`src/rtl/mem_arbiter.sv`:
```
// mem_arbiter: two-port (instruction fetch / data) arbiter feeding a single AXI bridge request channel.
//   clock, reset           : rising-edge clock, synchronous active-high reset
//   imem_valid/addr        : fetch request pulse and byte address
//   imem_rdata/ready       : fetch response, routed combinationally from the bridge
//   dmem_valid/addr/wdata/wstrb : data request pulse; wstrb 0 = load, nonzero = store
//   dmem_rdata/ready       : data response, routed combinationally from the bridge
//   axi_valid/instr/addr/wdata/wstrb : registered one-cycle request to the bridge
//   axi_rdata/ready        : bridge response
//   MEM_ARBITER_RR_EN      : when defined, alternate between ports when both are pending;
//                            otherwise data has fixed priority
module mem_arbiter (
    input  logic        clock,
    input  logic        reset,
    input  logic        imem_valid,
    input  logic [31:0] imem_addr,
    output logic [31:0] imem_rdata,
    output logic        imem_ready,
    input  logic        dmem_valid,
    input  logic [31:0] dmem_addr,
    input  logic [31:0] dmem_wdata,
    input  logic [3:0]  dmem_wstrb,
    output logic [31:0] dmem_rdata,
    output logic        dmem_ready,
    output logic        axi_valid,
    output logic        axi_instr,
    output logic [31:0] axi_addr,
    output logic [31:0] axi_wdata,
    output logic [3:0]  axi_wstrb,
    input  logic [31:0] axi_rdata,
    input  logic        axi_ready
);
    typedef enum logic [1:0] {IDLE, BUSY_I, BUSY_D} state_t;
    state_t      state_q, state_d;
    logic        slot_i_v_q, slot_i_v_d, slot_d_v_q, slot_d_v_d;
    logic [31:0] slot_i_addr_q, slot_i_addr_d, slot_d_addr_q, slot_d_addr_d;
    logic [31:0] slot_d_wdata_q, slot_d_wdata_d;
    logic [3:0]  slot_d_wstrb_q, slot_d_wstrb_d;
    logic        axi_valid_q, axi_valid_d, axi_instr_q, axi_instr_d;
    logic [31:0] axi_addr_q, axi_addr_d, axi_wdata_q, axi_wdata_d;
    logic [3:0]  axi_wstrb_q, axi_wstrb_d;
    logic        done, free, acc_i, acc_d, pend_i, pend_d, prefer_i, gnt_i, gnt_d;
`ifdef MEM_ARBITER_RR_EN
    logic        last_i_q, last_i_d;
`endif

    always_comb begin
        done           = (state_q != IDLE) && axi_ready;
        // A grant may be decided in IDLE or in the response cycle itself, so the
        // registered axi_valid lands on the cycle after the bridge went idle.
        free           = (state_q == IDLE) || done;
        // The owner port may re-request only in its own response cycle.
        acc_i          = imem_valid && !slot_i_v_q && (state_q != BUSY_I || axi_ready);
        acc_d          = dmem_valid && !slot_d_v_q && (state_q != BUSY_D || axi_ready);
        // A request arriving this cycle is visible to arbitration immediately.
        pend_i         = slot_i_v_q || acc_i;
        pend_d         = slot_d_v_q || acc_d;
        slot_i_addr_d  = slot_i_v_q ? slot_i_addr_q : imem_addr;
        slot_d_addr_d  = slot_d_v_q ? slot_d_addr_q : dmem_addr;
        slot_d_wdata_d = slot_d_v_q ? slot_d_wdata_q : dmem_wdata;
        slot_d_wstrb_d = slot_d_v_q ? slot_d_wstrb_q : dmem_wstrb;
`ifdef MEM_ARBITER_RR_EN
        prefer_i       = !last_i_q;
`else
        prefer_i       = 1'b0;
`endif
        gnt_d          = free && pend_d && !(pend_i && prefer_i);
        gnt_i          = free && pend_i && !gnt_d;
`ifdef MEM_ARBITER_RR_EN
        last_i_d       = gnt_i ? 1'b1 : gnt_d ? 1'b0 : last_i_q;
`endif
        slot_i_v_d     = pend_i && !gnt_i;
        slot_d_v_d     = pend_d && !gnt_d;
        state_d        = gnt_i ? BUSY_I : gnt_d ? BUSY_D : done ? IDLE : state_q;
        axi_valid_d    = gnt_i || gnt_d;
        axi_instr_d    = gnt_i;
        axi_addr_d     = gnt_i ? slot_i_addr_d : gnt_d ? slot_d_addr_d : 32'h0;
        axi_wdata_d    = gnt_d ? slot_d_wdata_d : 32'h0;
        axi_wstrb_d    = gnt_d ? slot_d_wstrb_d : 4'h0;
    end

    always_ff @(posedge clock) begin
        if (reset) begin
            state_q        <= IDLE;
            slot_i_v_q     <= 1'b0;
            slot_d_v_q     <= 1'b0;
            slot_i_addr_q  <= 32'h0;
            slot_d_addr_q  <= 32'h0;
            slot_d_wdata_q <= 32'h0;
            slot_d_wstrb_q <= 4'h0;
            axi_valid_q    <= 1'b0;
            axi_instr_q    <= 1'b0;
            axi_addr_q     <= 32'h0;
            axi_wdata_q    <= 32'h0;
            axi_wstrb_q    <= 4'h0;
`ifdef MEM_ARBITER_RR_EN
            last_i_q       <= 1'b0;
`endif
        end else begin
            state_q        <= state_d;
            slot_i_v_q     <= slot_i_v_d;
            slot_d_v_q     <= slot_d_v_d;
            slot_i_addr_q  <= slot_i_addr_d;
            slot_d_addr_q  <= slot_d_addr_d;
            slot_d_wdata_q <= slot_d_wdata_d;
            slot_d_wstrb_q <= slot_d_wstrb_d;
            axi_valid_q    <= axi_valid_d;
            axi_instr_q    <= axi_instr_d;
            axi_addr_q     <= axi_addr_d;
            axi_wdata_q    <= axi_wdata_d;
            axi_wstrb_q    <= axi_wstrb_d;
`ifdef MEM_ARBITER_RR_EN
            last_i_q       <= last_i_d;
`endif
        end
    end

    assign axi_valid  = axi_valid_q;
    assign axi_instr  = axi_instr_q;
    assign axi_addr   = axi_addr_q;
    assign axi_wdata  = axi_wdata_q;
    assign axi_wstrb  = axi_wstrb_q;
    // Responses are masked while reset is held so an abandoned transaction never completes.
    assign imem_ready = !reset && state_q == BUSY_I && axi_ready;
    assign dmem_ready = !reset && state_q == BUSY_D && axi_ready;
    assign imem_rdata = imem_ready ? axi_rdata : 32'h0;
    assign dmem_rdata = dmem_ready ? axi_rdata : 32'h0;
endmodule
```
`config.mk`:
```
export PLATFORM = asap7
export DESIGN_NAME = mem_arbiter
export DESIGN_NICKNAME = d
export VERILOG_FILES = /design/src/rtl/mem_arbiter.sv
export SDC_FILE = /design/constraint.sdc
export NUM_CORES = 1
export LEC_CHECK = 0
export ABC_AREA = 1
export BUFFER_PORTS_ARGS = -buffer_cell BUFx2_ASAP7_75t_R
export CAP_MARGIN = 5
export CORE_ASPECT_RATIO = 0.75
export CORE_MARGIN = 1
export CORE_UTILIZATION = 47
export CORNER = TC
export DETAILED_ROUTE_END_ITERATION = 8
export PLACE_DENSITY = 0.89
export SETUP_SLACK_MARGIN = 15.0
export SLEW_MARGIN = 20
export SYNTH_ARGS = -nofsm -noshare
export SYNTH_HDL_FRONTEND = slang
export SYNTH_SLANG_ARGS = --single-unit
export TNS_END_PERCENT = 10
```
`constraint.sdc`:
```
# times in ps, capacitances in fF
create_clock -name clock -period 212 [get_ports clock]
set_input_delay 31.8 -clock clock [delete_from_list [all_inputs] [get_ports clock]]
set_output_delay 31.8 -clock clock [all_outputs]
set_load 2 [all_outputs]
```
==> After elaboration in Yosys (flattened, before gate mapping) <==
Index checks and enable logic that the tools add are counted.
{ "word_totals": {"ff_bits": 174, "out_inout_bits": 136} }
{ "op_classes": {"n_eq_ne": 4, "n_mux": 11, "bitwise_logic": 1, "reduce_logical": 31} }
{ "op_table": {"columns": ["op", "n"], "rows": [
  ["$mux W32", 7],
  ["$logic_and A1 B1 Y1", 14],
  ["$logic_or A1 B1 Y1", 6],
  ["$logic_not A1 Y1", 5],
  ["$mux W2", 2],
  ["$mux W4", 1],
  ["$reduce_bool A2 Y1", 2],
  ["$reduce_or A2 Y1", 2],
  ["$reduce_bool A3 Y1", 1],
  ["$eq A2 B1 Y1 const B", 1],
  ["$eq A2 B2 Y1 const B", 1],
  ["$logic_not A2 Y1", 1],
  ["$ne A2 B1 Y1 const B", 1],
  ["$ne A2 B2 Y1 const B", 1],
  ["$mux W1", 1],
  ["$not A1 Y1", 1]
]} }

==> Depth between registers and ports, before layout <==
Gate-level depths: netlist of run 1.
{ "depth": {"ltp_word": 9, "mapped_depth": 8, "ltp_nobuf": 7} }

==> Worst setup path after synthesis of run 1 <==
Ideal clock, no wire load.
{ "synth_path": {"path_type": "register -> register", "start": "register state_q[1]", "end": "register axi_addr_q[22], in the netlist axi_addr[22]", "setup_ps": 20.8, "arrival_ps": 209.2, "required_ps": 191.2, "slack_ps": -18.0, "stages_incl_launch_ff": 8, "cell_sequence": "DFFHQNx1 -> INVx4 -> NAND2x2 -> OAI21x1 -> AOI21x1 -> BUFx3 -> NAND2x1 -> OAI21x1"} }
{ "synth_via": {"elab_chain_cells": 8, "word_cells_on_any_way": 18, "classes_between": "eq/ne: 2; mux: 2; reduce/logical: 14"} }
{ "synth_lines": {"columns": ["item", "line", "text"], "rows": [
  ["start: declaration", "33", "state_t state_q, state_d;"],
  ["start signal: assignment", "99", "state_q <= state_d;"],
  ["$ne A2 B2 Y1", "53", "acc_d = dmem_valid && !slot_d_v_q && (state_q != BUSY_D || axi_ready);"],
  ["$logic_or A1 B1 Y1", "53", null],
  ["$logic_and A1 B1 Y1", "53", null],
  ["$logic_or A1 B1 Y1", "56", "pend_d = slot_d_v_q || acc_d;"],
  ["$logic_and A1 B1 Y1", "66", "gnt_d = free && pend_d && !(pend_i && prefer_i);"],
  ["$logic_not A1 Y1", "67", "gnt_i = free && pend_i && !gnt_d;"],
  ["$logic_and A1 B1 Y1", "67", null],
  ["$mux W32 *", "76", "axi_addr_d = gnt_i ? slot_i_addr_d : gnt_d ? slot_d_addr_d : 32'h0;"],
  ["end signal: assignment", "108", "axi_addr_q <= axi_addr_d;"],
  ["end: declaration", "39", "logic [31:0] axi_addr_q, axi_addr_d, axi_wdata_q, axi_wdata_d;"]
]} }
Mark *: on every way between the ends. The rest lies on a longest branch, timed or not.
A chain may end at the register's enable or synchronous reset.

==> Worst setup path after layout of run 1 <==
{ "layout_path": {"start": "register state_q[1]", "end": "output dmem_rdata[16]"} }
{ "layout_via": {"elab_chain_cells": 4} }
{ "layout_lines": {"columns": ["item", "line", "text"], "rows": [
  ["$eq A2 B2 Y1", "124", "assign dmem_ready = !reset && state_q == BUSY_D && axi_ready;"],
  ["$logic_and A1 B1 Y1 (2 in series)", "124", null],
  ["$mux W32", "126", "assign dmem_rdata = dmem_ready ? axi_rdata : 32'h0;"],
  ["end: declaration", "22", "output logic [31:0] dmem_rdata,"]
]} }
Every way passes these cells.

==> results of run 1 <==
cell usage in the layout (no fill, tap or decap), types with 34 or more instances in the layout:
cell      Yosys  final
BUFx2        53    330
BUFx3        16    113
AND2x2      100     92
OA211x2      36     36
NAND2x1      71     70
AO21x1       64     64
OAI21x1      36     36
DFFHQNx1    174    173
AOI21x1      36     36
INVx1       137    136
OA21x2       34     34
worst paths after layout:
kind,slack (ps),start,cells after the start,end
setup / recovery,-99,state_q[1]$_SDFFE_PP0P_,6,dmem_rdata[16]
hold / removal,3,imem_addr[2],5,axi_addr[2]$_SDFF_PP0_
setup reg to reg,-29,state_q[1]$_SDFFE_PP0P_,7,axi_addr[4]$_SDFF_PP0_
hold reg to reg,62,slot_i_addr_q[7]$_SDFF_PP0_,2,axi_addr[7]$_SDFF_PP0_
worst min-delay path, cell delays in order:
cell and delay, ps:
BUFx2 15, INVx1 8, AO21x1 18, AO21x1 18, OAI21x1 9
through the flow:
stage / cells / cell area [sq um] / setup WS (ps) / hold WS (ps) / utilization
after floorplan: 793 / 103 / -16.5 / 44.6 / -
after global placement: 1107 / 122 / -20.4 / 61.4 / 0.564
after detailed placement: 1107 / 122 / -24.2 / 61.4 / 0.564
after CTS: 1305 / 142 / -103 / 0.115 / 0.655
after global routing: 1310 / 144 / -111 / 0.120 / 0.667
final: 1310 / 144 / -99.1 / 3.44 / 0.667
timing repair:
item / in CTS / in global routing
hold buffers: 167 / 2
resized for setup: 80 / 73
cloned: 0 / 2
pin swaps: 3 / 8
endpoints found under the hold margin: 167 / 2
setup endpoints to repair: 223 / 255
setup buffers: 1 / 1
power groups by stage:
| stage | Sequential [uW] | Combinational, uW | Clock (uW) |
|---|---|---|---|
| floorplan | 1120 | 279 | 0 |
| global placement | 1120 | 371 | 0 |
| detailed placement | 1120 | 375 | 0 |
| CTS | 1090 | 445 | 927 |
| global route | 1090 | 478 | 951 |
| finish | 1090 | 457 | 917 |
layout make-up:
class,instances,area share
sequential,174,0.352
timing repair buffer,479,0.275
multi-input combinational,390,0.268
inverter,143,0.0447
clock buffer,23,0.0361
tap,94,0.0190
clock inverter,7,0.00636
flip-flops by register name, indices dropped and copies added (netlist names):
register        flops
axi_addr           32
axi_wdata          32
slot_d_addr_q      32
slot_d_wdata_q     32
slot_i_addr_q      32
axi_wstrb           4
slot_d_wstrb_q      4
state_q             2
axi_instr           1
axi_valid           1
slot_d_v_q          1
slot_i_v_q          1
cell families (layout without fill, tap and decap cells):
| logic type | after synthesis | in the layout | share of synthesized area |
|---|---|---|---|
| compound gates | 206 | 206 | 0.210 |
| buf+inv | 229 | 652 | 0.140 |
| flops | 174 | 174 | 0.492 |
| simple gates | 184 | 184 | 0.159 |
layer usage:
layer	up-vias	wire length, microns
M3	547	1180
M7	-	0
M5	0	107
M2	4028	882
M4	109	291
M6	0	0
M1	3226	-
==> impl_metrics.yaml, run 1 <==
synth:
  ys_warn_count: 1
  synth_cell_types: 22
  async_reset_ff_frac: 0
  avgSynthCellArea_sq_um: 0.130
  synth_common_cells: "174 x DFFHQNx1, 137 x INVx1, 100 x AND2x2"
  post-synth-top-count-cell: "DFFHQNx1"
  synth_area_leaders: "DFFHQNx1 49%, AND2x2 8.5%, NAND2x1 6.0%"
  syn_nets: 930
  syn_area_sq_um: 103
  syn_inst: 793
  synth_top_area_frac: 0.492
  synth_top_area_cell: "DFFHQNx1"
  yosys_register_bits: 174
  yosysSeqAreaShare: 0.492
  synth_flop_cell: "DFFHQNx1"
clocking:
  cts_buffers: 17
  h-tree-depth: 4
  cts.path.max_buffers: 2
  path_clk_slew_ps: 17
  clock_sinks: 174
  insertion_delay_ps: 85
  cts_tree: "built"
  cts_root_buffer: "BUFx4"
die:
  io_pins: 273
  row_count: 47
  die_h_microns: 14.8
  core_area_sq_um: 217
  start_util: 0.477
  die_w_microns: 19.1
  die_area_sq_um: 283
sta:
  fin_crit_sh: 1.47
  postLayoutSetupSlackWorst_ps: -99.1
  fin_crit_ps: 311
  slew_viol_final: 0
  max_freq_mhz: 3210
  max_slew_margin: 0.691
  fin_setup_tns_ps: -7622
  fin_skew_ps: 6.38
  worst_pin_slew_ps: 99.0
  rsz0062_at_grt: "yes"
  hold_viol: 0
  setup_viol: 138
global_route:
  grt_pass1_vias: 7894
  grt_pass1_wl_microns: 3760
  grt_use_total: 0.102
  grt_use_m2: 0.211
  top_usage_layer: "M2"
  m3_usage: 0.205
  grt_overflow: 0
  grt_max_degree: 42
  gr-usage-m4: 0.0470
route:
  avgViaCountPerCell: 6.04
  dr_total_vias: 7910
  avgRoutedWirePerCell_microns: 1.88
  drc: 0
  drt_iter0_drc: 118
  dr.pass1.iters: 4
  drtAntennaViolNets: 0
  routed_wl_microns: 2470
worst_setup_path:
  critPathLaunchType: "flip-flop"
  cp.arrival_ps: 279
  critPathSlowestCell: "DFFHQNx2"
  cp_max_fo: 18
  cpPeakStageDelay_ps: 75
  path_delay_family: "flip-flops"
  critPathBufInv: 3
  critical_path_class: "flip-flop to output port"
  path_cells: "INVx4 > NAND2x2 > NOR2x2 > BUFx6f > AND2x2 > BUFx2"
  worst_setup_path_end_kind: "output port"
  critPathRequiredTime_ps: 180
final_layout:
  multi_input_area_sq_um: 38.6
  area_delta_synth_final_pct: 39.9
  nets: 1342
  final-seq-area_sq_um: 50.8
  antenna_cells: 0
  nFillCells: 922
  drive_gt1_frac: 0.571
pwr:
  power.share.clock: 0.372
  p_int_uw: 1840
  total_leakage_power_uw: 0.147
  switchingPower_uw: 627
  power.density_mw_per_mm2: 17100
  power_frac_seq: 0.443
  total_power_uw: 2470
  sw_frac_of_total: 0.254
  vdd_ir_drop_max_uv: 7910
  combPwrFrac: 0.185
run_status:
  status: "complete, but fails checks"
  violations: "negative setup slack"
placed_design:
  port_buffers: 272
  gp_congestion: 0.578
  hpwlAfterDp_microns: 1610
min_path:
  min_path_type: "input port to flip-flop"
flow_run:
  cap_viol_max_count: 0
No activity file was read; power rests on OpenSTA's default activity.
==> run 2: changes to the inputs <==
- clock period: 212 -> 250 ps (I/O delays scaled with it)
==> run 2 against run 1 <==
Against the previous run: the flow still finishes with violations (negative setup slack); die area stayed put; hold slack worse by 0.53 ps; largest cell class unchanged; cell count fell by 3.3%; sequential share of layout area rose by 1.0 points; critical path depth is the same; via count decreased by 1.2%; clock power down 18%.
==> impl_metrics.yaml, run 2 (synthesized netlist as in run 1, its figures left out) <==
run_status:
  status: "complete, but fails checks"
  violations: "negative setup slack"
worst_setup_path:
  critical_path_class: "flip-flop to output port"
  reg2reg_depth: 7
  critPathBufInv: 3
  critPathSlowestCell: "DFFHQNx1"
  cp.arrival_ps: 288
  critPathLaunchType: "flip-flop"
  cp_common_cell: "BUFx6f"
  worst_setup_path_end_kind: "output port"
  reg2reg_slack_ps: -5
  path_cells: "BUFx6f > NAND2x2 > NOR2x2 > BUFx6f > AND2x2 > BUFx2"
  reg2reg_to: "axi_addr[24]$_SDFF_PP0_"
  critPathRequiredTime_ps: 213
  path_delay_family: "buffers and inverters"
  cp_max_fo: 13
  reg2reg_from: "state_q[1]$_SDFFE_PP0P_"
  cpPeakStageDelay_ps: 66
pwr:
  total_leakage_power_uw: 0.139
  power.density_mw_per_mm2: 14500
  vdd_ir_drop_max_uv: 5470
final_layout:
  final_cell_mix: "357 x BUFx2, 174 x DFFHQNx1, 137 x INVx1"
  stdcell_area_sq_um: 140
  antenna_cells: 0
  nets: 1297
  area_delta_synth_final_pct: 35.9
  drive_gt1_frac: 0.564
  layout_commonest_cell: "BUFx2"
sta:
  postLayoutSetupSlackWorst_ps: -75.9
  max_freq_mhz: 3070
  fin_crit_sh: 1.30
  worst_pin_slew_ps: 108
  hold_viol: 0
  fin_skew_ps: 6.56
  max_slew_margin: 0.661
  rsz0062_at_grt: "yes"
  setup_viol: 88
  slew_viol_final: 0
  fin_crit_ps: 326
route:
  drtAntennaViolNets: 0
  wl_m2_microns: 872
  avgViaCountPerCell: 6.17
  drc: 0
  dr.pass1.iters: 4
  avgRoutedWirePerCell_microns: 1.90
  routed_wl_microns: 2410
  dr_total_vias: 7819
  drt_iter0_drc: 114
  routed-wl-m3_microns: 1130
  wl_m4_microns: 299
die:
  row_count: 47
  die_w_microns: 19.1
  core_area_sq_um: 217
  start_util: 0.477
  die_h_microns: 14.8
  die_area_sq_um: 283
  io_pins: 273
clocking:
  cts.path.max_buffers: 2
  cts_root_buffer: "BUFx4"
  cts_tree: "built"
  h-tree-depth: 4
  clock_sinks: 174
  insertion_delay_ps: 85
  path_clk_slew_ps: 19
  cts_buffers: 17
global_route:
  grt_max_degree: 42
  grt_pass1_vias: 7431
  grt_use_total: 0.0990
  grt_pass1_wl_microns: 3640
  grt_overflow: 0
placed_design:
  pre_cts_ws_ps: -1.79
  gp_congestion: 0.634
  port_buffers: 272
  hpwlAfterDp_microns: 1590
  dpl-instance-area_sq_um: 120
flow_run:
  cap_viol_max_count: 0
min_path:
  hold_path.startpoint: "imem_addr[22]"
  holdPathEnd: "slot_i_addr_q[22]$_SDFF_PP0_"
  holdPathStages: 5
  min_path_type: "input port to flip-flop"
## run 2: cell count changes in the layout (fill, tap and decap cells not counted), moves of 4 or more
cell,before,now
AND2x4,8,4
NAND2x2,4,17
BUFx3,113,47
BUFx2,330,357
AND2x2,92,96
BUFx6f,30,24
NAND2x1,70,57
## run 2: how the worst max path moves through the flow
stage,from,to,slack [ps],cells past startpoint
finish,state_q[1]$_SDFFE_PP0P_,imem_rdata[17],-76,6
global placement,axi_ready,dmem_rdata[8],4,5
floorplan,state_q[1]$_SDFFE_PP0P_,axi_addr[22]$_SDFF_PP0_,20,7
global route,state_q[1]$_SDFFE_PP0P_,imem_rdata[17],-86,6
detailed placement,axi_ready,dmem_rdata[27],-2,5
CTS,state_q[1]$_SDFFE_PP0P_,imem_rdata[9],-76,6
## run 2: timing repair
item | 4_1_cts | 5_1_grt
gates resized for setup | 55 | 43
hold buffers | 112 | 24
gates cloned | 2 | 1
pin swaps | 32 | 15
endpoints found under the setup margin | 132 | 138
hold endpoints to repair | 106 | 24
setup buffers | 2 | 0
## run 2: where the power goes
group | internal [uW] | leakage, uW | switching, uW
Clock | 396 | 0.00830 | 352
Sequential | 900 | 0.0394 | 22.9
Combinational | 181 | 0.0911 | 187
Total | 1480 | 0.139 | 561
## run 2: final cells by class
type                    count  area [sq um]
clock buffers              20          4.32
clock inverters            12          2.00
fillers                   955          76.3
inverters                 143          6.43
multi-input cells         392          39.5
flip-flops and latches    174          50.7
well taps                  94          2.74
repair buffers            432          34.6
## run 2: metal layers
layer  vias to the layer above  share of wire  global-route usage
M3                         603           0.47               0.190
M2                        3959           0.36               0.217
M6                           0              0                   0
M1                        3140              -                   -
M4                         117           0.12              0.0416
M7                           -              0                   0
M5                           0          0.045              0.0362
## run 2: per-stage QoR
| step | hold WS [ps] | instances | utilization | TNS (ps) | power (uW) |
|---|---|---|---|---|---|
| floorplan | 50.3 | 793 | - | 0 | 1180 |
| global placement | 65.3 | 1094 | 0.555 | 0 | 1260 |
| detailed placement | 65.7 | 1094 | 0.555 | -21.8 | 1260 |
| CTS | 0.0519 | 1242 | 0.634 | -4651 | 2030 |
| global route | 0.0732 | 1267 | 0.648 | -5818 | 2090 |
| finish | 2.91 | 1267 | 0.648 | -4617 | 2040 |
## run 2: tightest hold or removal path, stage by stage
cell    delay, ps
BUFx2          15
INVx1           6
AO21x1         16
AO21x1         18
INVx1           9
